==> src/rtl/mux8_rr_scheduler.sv <==
// Round-robin scheduler sharing one 8:1 data mux between eight requesters.
// Bounded grant hold, one-cycle break-before-make gap, registered mux output.
module mux8_rr_scheduler #(
    parameter int HOLD_MAX = 4
) (
    input  logic       clk,
    input  logic       rst_n,
    input  logic       en,
    input  logic [7:0] req,
    input  logic [7:0] d,
    output logic [7:0] gnt,
    output logic [2:0] sel,
    output logic       busy,
    output logic       y_q,
    output logic       y_valid
);

    typedef enum logic [1:0] {IDLE, GRANT, GAP} state_t;

    localparam logic [3:0] HOLD_LIM = 4'(HOLD_MAX);

    state_t     state, state_nxt;
    logic [7:0] gnt_nxt;
    logic [2:0] sel_nxt, ptr, ptr_nxt, pick, cand;
    logic [3:0] cnt, cnt_nxt;
    logic       found, release_now;

    // First requester at or after ptr, wrapping modulo 8.
    always_comb begin
        pick  = ptr;
        found = 1'b0;
        cand  = ptr;
        for (int k = 0; k < 8; k++) begin
            cand = ptr + 3'(k);
            if (!found && req[cand]) begin
                pick  = cand;
                found = 1'b1;
            end
        end
    end

    assign release_now = !req[sel] || (cnt == HOLD_LIM) || !en;
    assign busy        = (state != IDLE);

    always_comb begin
        state_nxt = state;
        gnt_nxt   = gnt;
        sel_nxt   = sel;
        ptr_nxt   = ptr;
        cnt_nxt   = cnt;
        case (state)
            IDLE: begin
                gnt_nxt = '0;
                if (en && found) begin
                    gnt_nxt   = 8'b1 << pick;
                    sel_nxt   = pick;
                    cnt_nxt   = 4'd1;
                    state_nxt = GRANT;
                end
            end
            GRANT: begin
                if (release_now) begin
                    gnt_nxt   = '0;
                    ptr_nxt   = sel + 3'd1;
                    state_nxt = GAP;
                end else begin
                    cnt_nxt = cnt + 4'd1;
                end
            end
            GAP: begin
                gnt_nxt   = '0;
                state_nxt = IDLE;
            end
            default: begin
                gnt_nxt   = '0;
                state_nxt = IDLE;
            end
        endcase
    end

    always_ff @(posedge clk or negedge rst_n) begin
        if (!rst_n) begin
            state   <= IDLE;
            gnt     <= '0;
            sel     <= '0;
            ptr     <= '0;
            cnt     <= '0;
            y_q     <= 1'b0;
            y_valid <= 1'b0;
        end else begin
            state   <= state_nxt;
            gnt     <= gnt_nxt;
            sel     <= sel_nxt;
            ptr     <= ptr_nxt;
            cnt     <= cnt_nxt;
            // y_q keeps its last sample through GAP/IDLE; y_valid says whether it is fresh.
            y_valid <= (state == GRANT);
            if (state == GRANT) y_q <= d[sel];
        end
    end

endmodule

==> config.mk <==
export PLATFORM = asap7
export DESIGN_NAME = mux8_rr_scheduler
export DESIGN_NICKNAME = d
export VERILOG_FILES = /design/src/rtl/mux8_rr_scheduler.sv
export SDC_FILE = /design/constraint.sdc
export NUM_CORES = 1
export LEC_CHECK = 0
export BUFFER_PORTS_ARGS = -buffer_cell BUFx4_ASAP7_75t_R
export CAP_MARGIN = 20
export CORE_UTILIZATION = 35
export CORNER = BC
export CTS_CLUSTER_SIZE = 8
export DETAILED_ROUTE_END_ITERATION = 10
export GPL_TIMING_DRIVEN = 0
export HOLD_SLACK_MARGIN = 12.0
export MAX_ROUTING_LAYER = M5
export PLACE_DENSITY_LB_ADDON = 0.3
export SLEW_MARGIN = 10
export SYNTH_ARGS = -nofsm -noshare
export SYNTH_HDL_FRONTEND = slang
export SYNTH_SLANG_ARGS = --single-unit
==> constraint.sdc <==
# times in ps, capacitances in fF
create_clock -name clk -period 370 [get_ports clk]
set_input_delay 18.5 -clock clk [delete_from_list [all_inputs] [get_ports clk]]
set_output_delay 18.5 -clock clk [all_outputs]
set_load 1 [all_outputs]
==> asap7_excerpts/config.mk <==
# From asap7/config.mk (excerpt)
# The design's config.mk overrides what is set with ?=.
export DONT_USE_CELLS          = *x1p*_ASAP7* *xp*_ASAP7*
export DONT_USE_CELLS          += SDF* ICG*
export IO_PLACER_H             ?= M4
export IO_PLACER_V             ?= M5
export MIN_ROUTING_LAYER       ?= M2
export MIN_CLK_ROUTING_LAYER   ?= M4
export MAX_ROUTING_LAYER       ?= M7
==> asap7_excerpts/tech.lef <==
# From asap7/lef/asap7_tech_1x_201209.lef (excerpt)
LAYER M1
  TYPE ROUTING ;
  DIRECTION VERTICAL ;
  PITCH 0.036 ;
  WIDTH 0.018 ;
END M1
LAYER M2
  TYPE ROUTING ;
  DIRECTION HORIZONTAL ;
  WIDTH 0.018 ;
  PITCH 0.045 0.036 ;
END M2
LAYER M3
  TYPE ROUTING ;
  DIRECTION VERTICAL ;
  PITCH 0.036 ;
  WIDTH 0.018 ;
END M3
LAYER M4
  TYPE ROUTING ;
  DIRECTION HORIZONTAL ;
  PITCH 0.048 ;
  WIDTH 0.024 ;
END M4
LAYER M5
  TYPE ROUTING ;
  DIRECTION VERTICAL ;
  PITCH 0.048 ;
  WIDTH 0.024 ;
END M5
LAYER M6
  TYPE ROUTING ;
  DIRECTION HORIZONTAL ;
  PITCH 0.064 ;
  WIDTH 0.032 ;
END M6
LAYER M7
  TYPE ROUTING ;
  DIRECTION VERTICAL ;
  PITCH 0.064 ;
  WIDTH 0.032 ;
  TYPE ROUTING ;
  DIRECTION VERTICAL ;
END M7
# From asap7/lef/asap7sc7p5t_28_R_1x_220121a.lef (excerpt)
SITE asap7sc7p5t
  CLASS CORE ;
  SIZE 0.054 BY 0.270 ;
END asap7sc7p5t
==> asap7_excerpts/setRC.tcl <==
# From asap7/setRC.tcl (excerpt)
# Resistance in kohm and capacitance in fF, per um of wire. Final timing uses extracted values instead.
set_layer_rc -layer M2 -resistance 4.62311E-02 -capacitance 1.84542E-01
set_layer_rc -layer M3 -resistance 3.63251E-02 -capacitance 1.53955E-01
set_layer_rc -layer M4 -resistance 2.03083E-02 -capacitance 1.89434E-01
set_layer_rc -layer M5 -resistance 1.93005E-02 -capacitance 1.71593E-01
set_layer_rc -layer M6 -resistance 1.18619E-02 -capacitance 1.76146E-01
set_layer_rc -layer M7 -resistance 1.25311E-02 -capacitance 1.47030E-01
set_wire_rc -signal -resistance 3.23151E-02 -capacitance 1.73323E-01
set_wire_rc -clock -resistance 5.13971E-02 -capacitance 1.44549E-01
==> asap7_excerpts/cells.lib <==
/* Excerpt of the cell library that the flow read, with its values unchanged. Cells: for some kinds
   of gate, the type with the most total area after synthesis of run 1. It also covers part of the
   worst setup path after synthesis of run 1. Some of that path's arcs have their delay table, with
   only the index points near the path's slews and loads. Of an arc's conditions, only those that
   set its delay on the path are kept. All files have the units and conditions of the first.
   Everything else is left out. */
/* asap7/lib/NLDM/asap7sc7p5t_AO_RVT_FF_nldm_211120.lib.gz */
library (asap7sc7p5t_AO_RVT_FF_nldm_211120) {
  delay_model : table_lookup;
  capacitive_load_unit (1,ff);
  leakage_power_unit : "1pW";
  time_unit : "1ps";
  voltage_unit : "1V";
  nom_temperature : 0;
  nom_voltage : 0.77;
  operating_conditions (PVT_0P77V_0C) {
    process : 1;
    temperature : 0;
    voltage : 0.77;
  }
  lu_table_template (delay_template_7x7_x1) {
    variable_1 : input_net_transition;
    variable_2 : total_output_net_capacitance;
  }
  cell (AO211x2_ASAP7_75t_R) {
    area : 0.23328;
    pin (Y) {
      direction : output;
      function : "(A1 * A2) + (B) + (C)";
      timing () {
        related_pin : "C";
        timing_sense : positive_unate;
        timing_type : combinational;
        when : "(A1 * !A2 * !B)";
        cell_fall (delay_template_7x7_x1) {
          index_1 ("10, 20");
          index_2 ("1.44, 2.88, 5.76");
          values ( \
            "17.4305, 19.9253, 24.1194", \
            "20.1324, 22.6113, 26.7289" \
          );
        }
      }
    }
    pin (A1) {
      direction : input;
      capacitance : 0.99904;
      rise_capacitance : 0.983469;
      fall_capacitance : 0.99904;
    }
    pin (A2) {
      direction : input;
      capacitance : 0.946684;
      rise_capacitance : 0.937693;
      fall_capacitance : 0.946684;
    }
    pin (B) {
      direction : input;
      capacitance : 0.903784;
      rise_capacitance : 0.888468;
      fall_capacitance : 0.903784;
    }
    pin (C) {
      direction : input;
      capacitance : 0.944065;
      rise_capacitance : 0.944065;
      fall_capacitance : 0.942056;
    }
  }
  cell (AO21x2_ASAP7_75t_R) {
    area : 0.10206;
    pin (Y) {
      direction : output;
      function : "(A1 * A2) + (B)";
      timing () {
        related_pin : "B";
        timing_sense : positive_unate;
        timing_type : combinational;
        when : "(!A1 * A2)";
        cell_fall (delay_template_7x7_x1) {
          index_1 ("5, 10, 20");
          index_2 ("1.44, 2.88, 5.76");
          values ( \
            "18.1785, 20.662, 24.7912", \
            "19.3055, 21.7976, 25.9234", \
            "21.5549, 24.0298, 28.1465" \
          );
        }
      }
    }
    pin (A1) {
      direction : input;
      capacitance : 0.619635;
      rise_capacitance : 0.619635;
      fall_capacitance : 0.612907;
    }
    pin (A2) {
      direction : input;
      capacitance : 0.635558;
      rise_capacitance : 0.635482;
      fall_capacitance : 0.635558;
    }
    pin (B) {
      direction : input;
      capacitance : 0.635811;
      rise_capacitance : 0.628616;
      fall_capacitance : 0.635811;
    }
  }
}
/* asap7/lib/NLDM/asap7sc7p5t_INVBUF_RVT_FF_nldm_220122.lib.gz */
library (asap7sc7p5t_INVBUF_RVT_FF_nldm_211120) {
  lu_table_template (delay_template_7x7_x1) {
    variable_1 : input_net_transition;
    variable_2 : total_output_net_capacitance;
  }
  cell (BUFx12f_ASAP7_75t_R) {
    area : 0.26244;
    pin (Y) {
      direction : output;
      function : "A";
      timing () {
        related_pin : "A";
        timing_sense : positive_unate;
        timing_type : combinational;
        cell_fall (delay_template_7x7_x1) {
          index_1 ("20, 40");
          index_2 ("5.76, 11.52, 23.04");
          values ( \
            "16.8647, 18.6264, 21.5805", \
            "21.2243, 23.0763, 26.1282" \
          );
        }
      }
    }
    pin (A) {
      direction : input;
      capacitance : 2.60175;
      rise_capacitance : 2.60175;
      fall_capacitance : 2.59691;
    }
  }
}
/* asap7/lib/NLDM/asap7sc7p5t_OA_RVT_FF_nldm_211120.lib.gz */
library (asap7sc7p5t_OA_RVT_FF_nldm_211120) {
  lu_table_template (delay_template_7x7_x1) {
    variable_1 : input_net_transition;
    variable_2 : total_output_net_capacitance;
  }
  cell (OA211x2_ASAP7_75t_R) {
    area : 0.11664;
    leakage_power () {
      value : 109.87;
    }
    pin (Y) {
      direction : output;
      function : "(A1 * B * C) + (A2 * B * C)";
      timing () {
        related_pin : "C";
        timing_sense : positive_unate;
        timing_type : combinational;
        when : "(A1 * A2 * B)";
        cell_fall (delay_template_7x7_x1) {
          index_1 ("5, 10");
          index_2 ("2.88, 5.76");
          values ( \
            "30.0481, 34.6625", \
            "31.5883, 36.2155" \
          );
        }
      }
    }
    pin (A1) {
      direction : input;
      capacitance : 0.541166;
      rise_capacitance : 0.536639;
      fall_capacitance : 0.541166;
    }
    pin (A2) {
      direction : input;
      capacitance : 0.570419;
      rise_capacitance : 0.570067;
      fall_capacitance : 0.570419;
    }
    pin (B) {
      direction : input;
      capacitance : 0.437017;
      rise_capacitance : 0.437017;
      fall_capacitance : 0.430291;
    }
    pin (C) {
      direction : input;
      capacitance : 0.447261;
      rise_capacitance : 0.447261;
      fall_capacitance : 0.439142;
    }
  }
}
/* asap7/lib/NLDM/asap7sc7p5t_SIMPLE_RVT_FF_nldm_211120.lib.gz */
library (asap7sc7p5t_SIMPLE_RVT_FF_nldm_250407) {
  lu_table_template (delay_template_7x7) {
    variable_1 : input_net_transition;
    variable_2 : total_output_net_capacitance;
  }
  cell (AND2x4_ASAP7_75t_R) {
    area : 0.1458;
    pin (Y) {
      direction : output;
      function : "(A * B)";
      timing () {
        related_pin : "A";
        timing_sense : positive_unate;
        timing_type : combinational;
        cell_fall (delay_template_7x7) {
          index_1 ("5, 10");
          index_2 ("2.88, 5.76, 11.52");
          values ( \
            "14.2719, 16.503, 20.3198", \
            "15.9704, 18.202, 22.021" \
          );
        }
      }
    }
    pin (A) {
      direction : input;
      capacitance : 1.12829;
      rise_capacitance : 1.12829;
      fall_capacitance : 1.10568;
    }
    pin (B) {
      direction : input;
      capacitance : 1.0873;
      rise_capacitance : 1.08537;
      fall_capacitance : 1.0873;
    }
  }
  cell (NAND2x1_ASAP7_75t_R) {
    area : 0.08748;
    cell_leakage_power : 73.0228;
    leakage_power () {
      value : 73.0228;
    }
    pin (Y) {
      direction : output;
      function : "(!A) + (!B)";
    }
    pin (A) {
      direction : input;
      capacitance : 1.07898;
      rise_capacitance : 1.07898;
      fall_capacitance : 1.04531;
    }
    pin (B) {
      direction : input;
      capacitance : 1.08055;
      rise_capacitance : 1.07894;
      fall_capacitance : 1.08055;
    }
  }
  cell (OR3x1_ASAP7_75t_R) {
    area : 0.08748;
    pin (Y) {
      direction : output;
      function : "(A) + (B) + (C)";
      timing () {
        related_pin : "B";
        timing_sense : positive_unate;
        timing_type : combinational;
        cell_fall (delay_template_7x7) {
          index_1 ("5, 10, 20, 40");
          index_2 ("0.72, 1.44, 2.88");
          values ( \
            "19.2169, 21.7814, 26.0397", \
            "20.2748, 22.8326, 27.0857", \
            "22.4748, 25.0305, 29.2927", \
            "25.9875, 28.6273, 33.0291" \
          );
        }
      }
    }
    pin (A) {
      direction : input;
      capacitance : 0.653695;
      rise_capacitance : 0.653695;
      fall_capacitance : 0.652467;
    }
    pin (B) {
      direction : input;
      capacitance : 0.613187;
      rise_capacitance : 0.60146;
      fall_capacitance : 0.613187;
    }
    pin (C) {
      direction : input;
      capacitance : 0.646268;
      rise_capacitance : 0.633163;
      fall_capacitance : 0.646268;
    }
  }
}
/* asap7/lib/NLDM/asap7sc7p5t_SEQ_RVT_FF_nldm_220123.lib */
library (asap7sc7p5t_SEQ_RVT_FF_nldm_220123) {
  lu_table_template (delay_template_7x7) {
    variable_1 : input_net_transition;
    variable_2 : total_output_net_capacitance;
  }
  cell (DFFASRHQNx1_ASAP7_75t_R) {
    area : 0.37908;
    leakage_power () {
      value : 190.671;
    }
    pin (QN) {
      direction : output;
      function : "IQN";
      timing () {
        related_pin : "CLK";
        timing_sense : non_unate;
        timing_type : rising_edge;
        cell_fall (delay_template_7x7) {
          index_1 ("5, 10");
          index_2 ("2.88, 5.76");
          values ( \
            "46.7566, 56.3899", \
            "48.2945, 57.9249" \
          );
        }
      }
    }
    pin (CLK) {
      direction : input;
      capacitance : 0.503152;
      rise_capacitance : 0.503152;
      fall_capacitance : 0.502958;
    }
    pin (D) {
      direction : input;
      capacitance : 0.623429;
      rise_capacitance : 0.623429;
      fall_capacitance : 0.620511;
    }
    pin (RESETN) {
      direction : input;
      capacitance : 0.802909;
      rise_capacitance : 0.802909;
      fall_capacitance : 0.800303;
    }
    pin (SETN) {
      direction : input;
      capacitance : 1.16446;
      rise_capacitance : 1.16211;
      fall_capacitance : 1.16446;
    }
    ff (IQN,IQNN) {
      clear : "!SETN";
      clocked_on : "CLK";
      next_state : "!D";
      preset : "!RESETN";
    }
  }
}
Cells and area after synthesis of run 1, for the excerpt's cell types
- cells by type (library cell ; number ; area of all instances (µm²)):
    DFFASRHQNx1 ; 22 ; 8.340
    OA211x2 ; 18 ; 2.100
    NAND2x1 ; 23 ; 2.012
    OR3x1 ; 10 ; 0.875
    AO211x2 ; 2 ; 0.467
    AND2x4 ; 2 ; 0.292
    BUFx12f ; 1 ; 0.262
    AO21x2 ; 2 ; 0.204
    other types (36) ; 175 ; 17.744
    total ; 255 ; 32.295

Cell delays on the worst setup path before layout of run 1
No wires, ideal clock.
- path type: reg2reg
- launch clock arrival: 0.0 ps
- arcs (library cell ; arc ; edge in and out ; input slew (ps) ; fanout ; load capacitance (fF) ; cell delay (ps)):
    DFFASRHQNx1 ; CLK to QN ; rise to fall ; 0.0 ; 2 ; 3.69 ; 47.9
    BUFx12f ; A to Y ; fall to fall ; 30.7 ; 10 ; 10.84 ; 20.8
    AND2x4 ; A to Y ; fall to fall ; 9.8 ; 2 ; 1.61 ; 14.9
    AO21x2 ; B to Y ; fall to fall ; 5.6 ; 1 ; 1.33 ; 18.1
    BUFx6f ; A to Y ; fall to fall ; 7.9 ; 8 ; 6.45 ; 14.6
    AO221x1 ; A1 to Y ; fall to fall ; 8.9 ; 2 ; 2.00 ; 25.4
    AO211x2 ; C to Y ; fall to fall ; 15.0 ; 3 ; 2.15 ; 20.0
    OR4x1 ; D to Y ; fall to fall ; 9.6 ; 1 ; 0.61 ; 25.8
    OR3x1 ; B to Y ; fall to fall ; 9.4 ; 1 ; 0.44 ; 19.1
    OA211x2 ; C to Y ; fall to fall ; 7.1 ; 5 ; 3.40 ; 31.6
    OR3x1 ; B to Y ; fall to fall ; 16.2 ; 2 ; 2.47 ; 27.2
    OAI22x1 ; B2 to Y ; fall to rise ; 17.0 ; 1 ; 0.62 ; 12.3
- arrival time: 277.7 ps
- required time: 354.6 ps
- path slack: 76.9 ps

==> results.json, run 1 <==
{
  "outcome": "finished clean",
  "numCtsBuffers": 3,
  "grt_pass1_wl_um": 1090,
  "fillCellCount": 481,
  "wl_m2_um": 280,
  "netlist.area_leader.share_pct": 25.8,
  "power_density_nw_per_um2": 29200,
  "total_power_mw": 1.14,
  "dp_hpwl_um": 540,
  "grt_max_degree": 23,
  "clock_tree.root_cell": "BUFx2",
  "cts_tree": "done",
  "setup_viol": 0,
  "portBuffers": 32,
  "clk_pin_slew_ps": 29,
  "drcViolationCount": 0,
  "yosysWarnings": 1,
  "grt_pass1_vias": 2336,
  "p_sw_share_pct": 47.7,
  "via_count": 2555,
  "combPwrFrac_pct": 82.6,
  "start_kind": "flip-flop",
  "cp.required_ps": 394,
  "ff_latch_area_um2": 8.34,
  "cell_internal_pwr_mw": 0.594,
  "pwr-share-seq_pct": 13.6,
  "cts.sinks": 22,
  "cp.arrival_ps": 339,
  "viasPerCell": 6.65,
  "dieArea_um2": 135,
  "insertion_delay_ps": 36,
  "routed_wl_um": 671,
  "drt-initial-drc-count": 71,
  "crit_path_end_kind": "flip-flop",
  "nets": 334,
  "ys_types": 44,
  "fp.dieH_um": 11.6,
  "htree_num_levels": 1,
  "worstRegToRegCells": 11,
  "hold_viol_final": 0,
  "synthToLayoutAreaGrowth_pct": 20.6,
  "m4_length_um": 43,
  "rsz0062_at_grt": "no",
  "wl_per_cell_um": 1.75,
  "fmax_mhz": 3170,
  "fp.dieW_um": 11.6,
  "io_pins": 33,
  "yosysTopAreaCell": "DFFASRHQNx1",
  "ys_seq_area_share_pct": 25.8,
  "fp.coreArea_um2": 90.3,
  "hp-class": "in2async",
  "skew_ps": 3.36,
  "tightest_slew_ps": 78.8,
  "setup_tns_ps": 0,
  "synth_cells": 255,
  "synthesis.area_um2": 32.3,
  "cp_max_fo": 10,
  "synth.avg_cell_area_um2": 0.127,
  "slew_headroom_pct": 75.4,
  "ant_nets": 0,
  "track_usage_pct": 7.84,
  "grt_overflow": 0,
  "period_minus_slack_ps": 315,
  "ys_seq_elements": 22,
  "pwr-share-clk_pct": 3.8,
  "finalCritPeriodShare_pct": 85.3,
  "start_util_pct": 35.8,
  "rows": 35,
  "final_layout_size_suffix_gt1_share_pct": 38.5,
  "gp_congestion": 0.616,
  "cap_viol_max_count": 0,
  "m3WireLength_um": 327,
  "synth-main-ff-cell": "DFFASRHQNx1",
  "async_flop_share_pct": 100,
  "n_antenna_cell": 0,
  "multi_input_comb_area_um2": 20.4,
  "slew_violations": 0,
  "critPathKind": "reg2reg",
  "clockBufferDepth": 2,
  "power_switching_mw": 0.543,
  "leakagePower_nw": 21.2,
  "netlist_top_cells_area": "DFFASRHQNx1 26%, OA211x2 6.5%, NAND2x1 6.2%",
  "drtPass1Iterations": 4,
  "irDropWorstVdd_mv": 4.88,
  "cts_setup_buffers": 0
}
-- logic make-up (layout without fill, tap and decap cells) --
logic type / count (synthesis) / after routing / synth area share (%)
xor+xnor: 9 / 9 / 4.56
compound gates: 81 / 81 / 32.2
buf+inv: 52 / 90 / 10.8
other cells: 1 / 22 / 0.135
simple gates: 90 / 90 / 26.5
flops: 22 / 22 / 25.8
-- synthesized netlist by cell type, types with 2 or more instances --
cell type	n
XOR2x2	2
AO21x2	2
NAND2x1	23
BUFx3	3
DFFASRHQNx1	22
AND3x1	9
OAI21x1	6
AND2x4	2
OA211x2	18
OR3x1	10
BUFx6f	4
XNOR2x1	2
AO211x2	2
OR2x2	3
AND2x2	14
OR4x1	5
OA21x2	10
XNOR2x2	5
AO31x2	2
AOI21x1	2
AO221x1	4
NOR2x1	10
AO32x1	7
AND4x1	6
AOI211x1	4
AO21x1	10
NOR3x1	4
BUFx4f	2
OAI22x1	3
BUFx2	6
AO22x1	4
AOI221x1	4
INVx1	34
-- final timing paths --
kind                        start       to  slack (ps)
min reg2reg                gnt[0]   gnt[0]          39
max reg2reg                ptr[1]   gnt[0]          55
min                         rst_n  y_valid          12
min in group clk               en   gnt[7]          33
max                        ptr[1]   gnt[0]          55
max in group asynchronous   rst_n   gnt[2]         335
-- power by group through the flow --
stage               Combinational [mW]  Clock (mW)  Sequential [mW]
detailed placement               0.936           0            0.157
finish                           0.939      0.0428            0.155
global route                     0.977      0.0455            0.157
floorplan                        0.806           0            0.155
CTS                              0.937      0.0431            0.155
global placement                 0.932           0            0.157
-- stage by stage --
step	hold slack [ps]	setup slack [ps]	std cells	instance area, µm²	util, %
6_report	12.4	54.5	384	39.0	43.1
5_1_grt	14.2	48.2	384	39.0	43.1
4_1_cts	15.7	55.7	384	39.0	43.1
3_5_place_dp	26.3	60.5	378	38.5	42.6
3_3_place_gp	27.0	62.5	378	38.5	42.6
2_1_floorplan	1.60	76.9	276	33.2	-
-- worst max-delay path, stage by stage, from the launching register on --
cell and delay, ps:
DFFASRHQNx1 56, BUFx12f 21, AND2x4 16, AO21x2 18, BUFx6f 15, AO221x1 28, AO211x2 22, OR4x1 27
OR3x1 20, OA211x2 33, OR3x1 29, OAI22x1 14
-- repair_timing --
action / in CTS / in global routing
hold buffers: 2 / 0
resized for setup: 0 / 0
hold endpoints to repair: 22 / 0
-- per-layer routing --
metal  share of wire (%)  up-vias  GRT usage (%)
M5                   3.0        0           1.38
M2                    42     1393           14.1
M4                   6.4       22           1.27
M6                     0        0              -
M3                    49      134           12.4
M7                     0        -              -
M1                     -     1006              -
-- layout make-up --
type	count	area share [%]
plain buffers	16	4.57
clock buffers	3	0.561
clock inverters	1	0.187
inverters	36	4.42
multi-input cells	180	52.4
flip-flops and latches	22	21.4
well taps	70	5.24
tie cells	22	2.47
repair buffers	34	8.76
-- sequential cells by signal (all words and copies together) (netlist names) --
signal   count
y_valid      1
y_q          1
ptr          3
cnt          4
sel          3
state        2
gnt          8
-- cell usage in the layout (no fill, tap or decap), drive strengths merged --
master	synthesis	layout
NOR2	10	10
AOI211	4	4
AOI22	1	1
OR2	3	3
AOI21	2	2
NOR3	4	4
OR3	11	11
OA21	10	10
AND2	16	16
OR4	6	6
OAI21	6	6
AO32	7	7
NAND2	23	23
INV	36	37
BUF	16	53
TIEHI	1	22
AO221	5	5
OA22	1	1
XOR2	2	2
AND4	7	7
AO31	2	2
XNOR2	7	7
OAI22	3	3
AOI221	4	4
AO21	12	12
DFFASRHQN	22	22
AND5	1	1
AO211	2	2
AO22	4	4
OA211	18	18
AND3	9	9
Note: power is estimated with default switching activity, not from simulation.
==> run 2, diff against run 1 <==
- CORE_UTILIZATION: 35 -> 40
- MAX_ROUTING_LAYER: M5 -> default
==> results.json, run 2 (same netlist as run 1, synthesis figures left out) <==
{
  "outcome": "finished clean",
  "instances_no_fill": 378,
  "clock_tree.root_cell": "BUFx2",
  "cts.sinks": 22,
  "grt_overflow": 0,
  "dieArea_um2": 121,
  "rsz0062_at_grt": "no",
  "cts_setup_buffers": 0,
  "tightest_slew_ps": 73.3,
  "rows": 32,
  "dp_hpwl_um": 515,
  "fp.coreArea_um2": 77.0,
  "cp_max_fo": 10,
  "routed_wl_um": 640,
  "viasPerCell": 6.71,
  "numCtsBuffers": 3,
  "combPwrFrac_pct": 82.6,
  "n_antenna_cell": 0,
  "setup_tns_ps": 0,
  "leakagePower_nw": 21.2,
  "final_layout_size_suffix_gt1_share_pct": 38.5,
  "skew_ps": 3.05,
  "irDropWorstVdd_mv": 5.11,
  "pwr-share-clk_pct": 3.7,
  "fillCellCount": 443,
  "hp-class": "in2async",
  "routed.top_layer": "M5",
  "grt_pass1_wl_um": 1060,
  "fp.dieW_um": 11.0,
  "fp.dieH_um": 11.0,
  "m4_length_um": 60,
  "final_common_cell": "INVx1",
  "grt_max_degree": 23,
  "track_usage_pct": 6.44,
  "power_switching_mw": 0.535,
  "cts_tree": "done",
  "p_sw_share_pct": 47.4,
  "drtPass1Iterations": 4,
  "slew_headroom_pct": 77.1,
  "start_kind": "flip-flop",
  "timing.hold.ws_ps": 14.5,
  "start_util_pct": 42.0,
  "regMostFlops": "gnt",
  "grt_pass1_vias": 2314,
  "drt-initial-drc-count": 50,
  "insertion_delay_ps": 36,
  "cell_internal_pwr_mw": 0.594,
  "io_pins": 33,
  "cp.arrival_ps": 335,
  "cap_viol_max_count": 0,
  "ctsHoldBuffers": 2,
  "portBuffers": 32,
  "via_count": 2536,
  "fmax_mhz": 3210,
  "period_minus_slack_ps": 312,
  "clk_pin_slew_ps": 29,
  "top_regs": "gnt: 8 flops, cnt: 4 flops",
  "setup_ws_ps": 58.5,
  "crit_path_end_kind": "flip-flop",
  "post-route-cell-area_um2": 38.8,
  "m3WireLength_um": 297,
  "pre_cts_ws_ps": 64.3,
  "largest_reg_flops": 8,
  "htree_num_levels": 1,
  "critPathKind": "reg2reg",
  "final_cell_mix": "34 x INVx1, 32 x BUFx4, 23 x NAND2x1",
  "placed_cells": 372,
  "hold_viol_final": 0,
  "ant_nets": 0,
  "slew_violations": 0,
  "place_area_um2": 38.3,
  "power_density_nw_per_um2": 29100,
  "gp_congestion": 0.614,
  "drcViolationCount": 0,
  "wl_m2_um": 258,
  "cp.required_ps": 393,
  "wl_per_cell_um": 1.69,
  "synthToLayoutAreaGrowth_pct": 20.1,
  "nets": 334,
  "setup_viol": 0,
  "cts-resized-gates": 0,
  "finalCritPeriodShare_pct": 84.2,
  "pwr-share-seq_pct": 13.7,
  "clockBufferDepth": 2
}
==> run 2: cell counts in the layout (fill, tap and decap cells not counted) <==
Identical to the previous run, type by type.
==> run 2: final cells by class <==
| class | count | area (µm²) | area share [%] |
|---|---|---|---|
| multi-input combinational | 180 | 20.4 | 52.6 |
| clock buffer | 3 | 0.219 | 0.564 |
| tie | 22 | 0.962 | 2.48 |
| buffer | 16 | 1.78 | 4.59 |
| tap | 64 | 1.87 | 4.81 |
| timing repair buffer | 34 | 3.41 | 8.80 |
| clock inverter | 1 | 0.0729 | 0.188 |
| inverter | 36 | 1.72 | 4.44 |
| sequential | 22 | 8.34 | 21.5 |
==> run 2: final timing paths <==
kind	start	end	slack (ps)	cells past startpoint
hold / removal	rst_n	y_q	14	3
hold reg to reg	gnt[2]	gnt[2]	39	1
setup / recovery	ptr[1]	gnt[2]	58	11
setup reg to reg	ptr[1]	gnt[2]	58	11
min in group clk	en	gnt[5]	33	5
max in group asynchronous	rst_n	gnt[3]	338	3
==> run 2: metrics by stage <==
step | utilization (%) | total power [mW]
final | 50.4 | 1.13
after global routing | 50.4 | 1.17
after CTS | 50.4 | 1.13
after detailed placement | 49.8 | 1.09
after global placement | 49.8 | 1.09
after floorplan | - | 0.961
==> run 2: power by group through the flow <==
| stage | Clock [mW] | Combinational [mW] | Sequential (mW) |
|---|---|---|---|
| finish | 0.0422 | 0.933 | 0.154 |
| global route | 0.0448 | 0.971 | 0.156 |
| CTS | 0.0421 | 0.933 | 0.155 |
| detailed placement | 0 | 0.931 | 0.157 |
| global placement | 0 | 0.928 | 0.157 |
| floorplan | 0 | 0.806 | 0.155 |
==> run 2: worst max-delay path: stages, from the launching register on <==
cell and delay (ps):
DFFASRHQNx1 56, BUFx12f 21, AND2x4 16, AO21x2 18, BUFx6f 15, AO221x1 27
AO211x2 21, OR4x1 26, OR3x1 20, OA211x2 33, OR3x1 28, OAI22x1 13
==> run 2: layer usage <==
layer | global-route usage (%) | vias to the layer above
M6 | 0 | 0
M4 | 1.92 | 21
M7 | 0 | -
M3 | 12.3 | 148
M5 | 1.61 | 0
M1 | - | 1007
M2 | 15.6 | 1360
==> run 3, diff against run 2 <==
- clock period: 370 -> 260 ps (I/O delays scaled with it)
==> results.json, run 3 (same netlist as run 1, synthesis figures left out) <==
{
  "portBuffers": 32,
  "htree_num_levels": 1,
  "tightest_slew_ps": 80.5,
  "setup_viol": 16,
  "fp.dieH_um": 11.0,
  "outcome": "complete, but fails checks",
  "skew_ps": 2.93,
  "ant_nets": 0,
  "drt-initial-drc-count": 42,
  "pre_cts_ws_ps": -43.2,
  "synthToLayoutAreaGrowth_pct": 26.2,
  "utilization_pct": 52.9,
  "fp.dieW_um": 11.0,
  "timing.hold.ws_ps": 18.2,
  "m4_length_um": 57,
  "fmax_mhz": 3270,
  "cts.sinks": 22,
  "slew_violations": 0,
  "insertion_delay_ps": 36,
  "track_usage_pct": 6.71,
  "dieArea_um2": 121,
  "grt_overflow": 0,
  "crit_slowest_cell": "DFFASRHQNx1",
  "via_count": 2642,
  "setup_ws_ps": -45.4,
  "violations": "negative setup slack",
  "io_pins": 33,
  "start_kind": "flip-flop",
  "crit_path_end_kind": "flip-flop",
  "clk_pin_slew_ps": 29,
  "fillCellCount": 441,
  "regMostFlops": "gnt",
  "n_antenna_cell": 0,
  "largest_reg_flops": 8,
  "critPathKind": "reg2reg",
  "power_switching_mw": 0.808,
  "place_area_um2": 38.8,
  "slowest_delay_ps": 56,
  "numCtsBuffers": 3,
  "cp.required_ps": 283,
  "grt_max_degree": 23,
  "irDropWorstVdd_mv": 9.94,
  "slew_headroom_pct": 74.8,
  "viasPerCell": 6.74,
  "finalCritPeriodShare_pct": 117,
  "p_sw_share_pct": 46.6,
  "period_minus_slack_ps": 305,
  "final_common_cell": "BUFx4",
  "wl_per_cell_um": 1.73,
  "dp_hpwl_um": 530,
  "clock_tree.root_cell": "BUFx2",
  "hp-class": "in2async",
  "wl_m2_um": 260,
  "drcViolationCount": 0,
  "hold_viol_final": 0,
  "r2r_setup_slack_ps": -45,
  "power_density_nw_per_um2": 42500,
  "clockBufferDepth": 2,
  "pwr-share-seq_pct": 12.7,
  "top_regs": "gnt: 8 flops, cnt: 4 flops",
  "cp.arrival_ps": 328,
  "fp.coreArea_um2": 77.0,
  "cp_max_fo": 10,
  "start_util_pct": 42.0,
  "pwr-share-clk_pct": 3.5,
  "routed_wl_um": 677,
  "grt_pass1_wl_um": 1100,
  "drtPass1Iterations": 4,
  "grt_pass1_vias": 2408,
  "cts_tree": "done",
  "rsz0062_at_grt": "yes",
  "final_cell_mix": "32 x BUFx4, 31 x INVx1, 22 x DFFASRHQNx1, 22 x TIEHIx1, 21 x NAND2x1",
  "cap_viol_max_count": 0,
  "post-route-cell-area_um2": 40.8,
  "gp_congestion": 0.605,
  "total_power_mw": 1.73,
  "crit_chain": "BUFx12 > BUFx6f > OA211x2 > NOR3x1 > OR4x2 > OR4x1 > OR3x1 > OA211x2 > OR3x1 > OAI22x1",
  "combPwrFrac_pct": 83.8,
  "rows": 32,
  "cell_internal_pwr_mw": 0.926,
  "leakagePower_nw": 23.0,
  "final_layout_size_suffix_gt1_share_pct": 43.3,
  "m3WireLength_um": 340,
  "nets": 348
}
## run 3: power groups by stage
stage                     logic, mW  clock network, mW  registers (mW)
after CTS                      1.38             0.0606           0.220
after detailed placement       1.35                  0           0.223
after global routing           1.51             0.0642           0.223
after global placement         1.35                  0           0.222
final                          1.45             0.0599           0.220
after floorplan                1.17                  0           0.219
## run 3: metal layers
layer  vias to the layer above  global-route usage [%]  part of all wire, %
M1                        1032                       -                    -
M3                         153                    13.2                   50
M5                           0                    1.30                  2.8
M2                        1438                    16.0                   38
M4                          19                    2.02                  8.4
M7                           -                       0                    0
M6                           0                       0                    0
## run 3: worst max-delay path: cells and delay by family (launching register included)
kind            cells  cell delay [ps]
buf+inv             2               42
compound gates      3               68
flops               1               56
simple gates        5              123
## run 3: worst paths after layout
kind | startpoint | cells after the start | end
min in group clk | en | 5 | gnt[4]
worst max register to register | ptr[1] | 10 | gnt[0]
worst min-delay path | rst_n | 4 | y_q
max in group asynchronous | rst_n | 4 | cnt[2]
worst max-delay path | ptr[1] | 10 | gnt[0]
worst min register to register | gnt[2] | 1 | gnt[2]
## run 3: through the flow
step	cells	setup TNS, ps
6_report	392	-571
5_1_grt	392	-718
4_1_cts	383	-504
3_5_place_dp	372	-497
2_1_floorplan	276	-246
3_3_place_gp	372	-493
## run 3: cell type report
| class | instances | area (µm²) | share of cell area (%) |
|---|---|---|---|
| Inverter | 36 | 1.79 | 4.40 |
| Sequential cell | 22 | 8.34 | 20.5 |
| Multi-Input combinational cell | 180 | 21.0 | 51.4 |
| Timing Repair Buffer | 49 | 4.74 | 11.6 |
| Clock inverter | 1 | 0.0729 | 0.179 |
| Tap cell | 64 | 1.87 | 4.58 |
| Clock buffer | 3 | 0.219 | 0.537 |
| Tie cell | 22 | 0.962 | 2.36 |
| Buffer | 15 | 1.81 | 4.44 |
## run 3: repair_timing
item / CTS / global route
gates cloned: 1 / 0
endpoints found under the setup margin: 16 / 16
pin swaps: 9 / 14
hold buffers: 3 / 0
setup buffers: 4 / 9
resized for setup: 1 / 6
hold endpoints to repair: 22 / 0
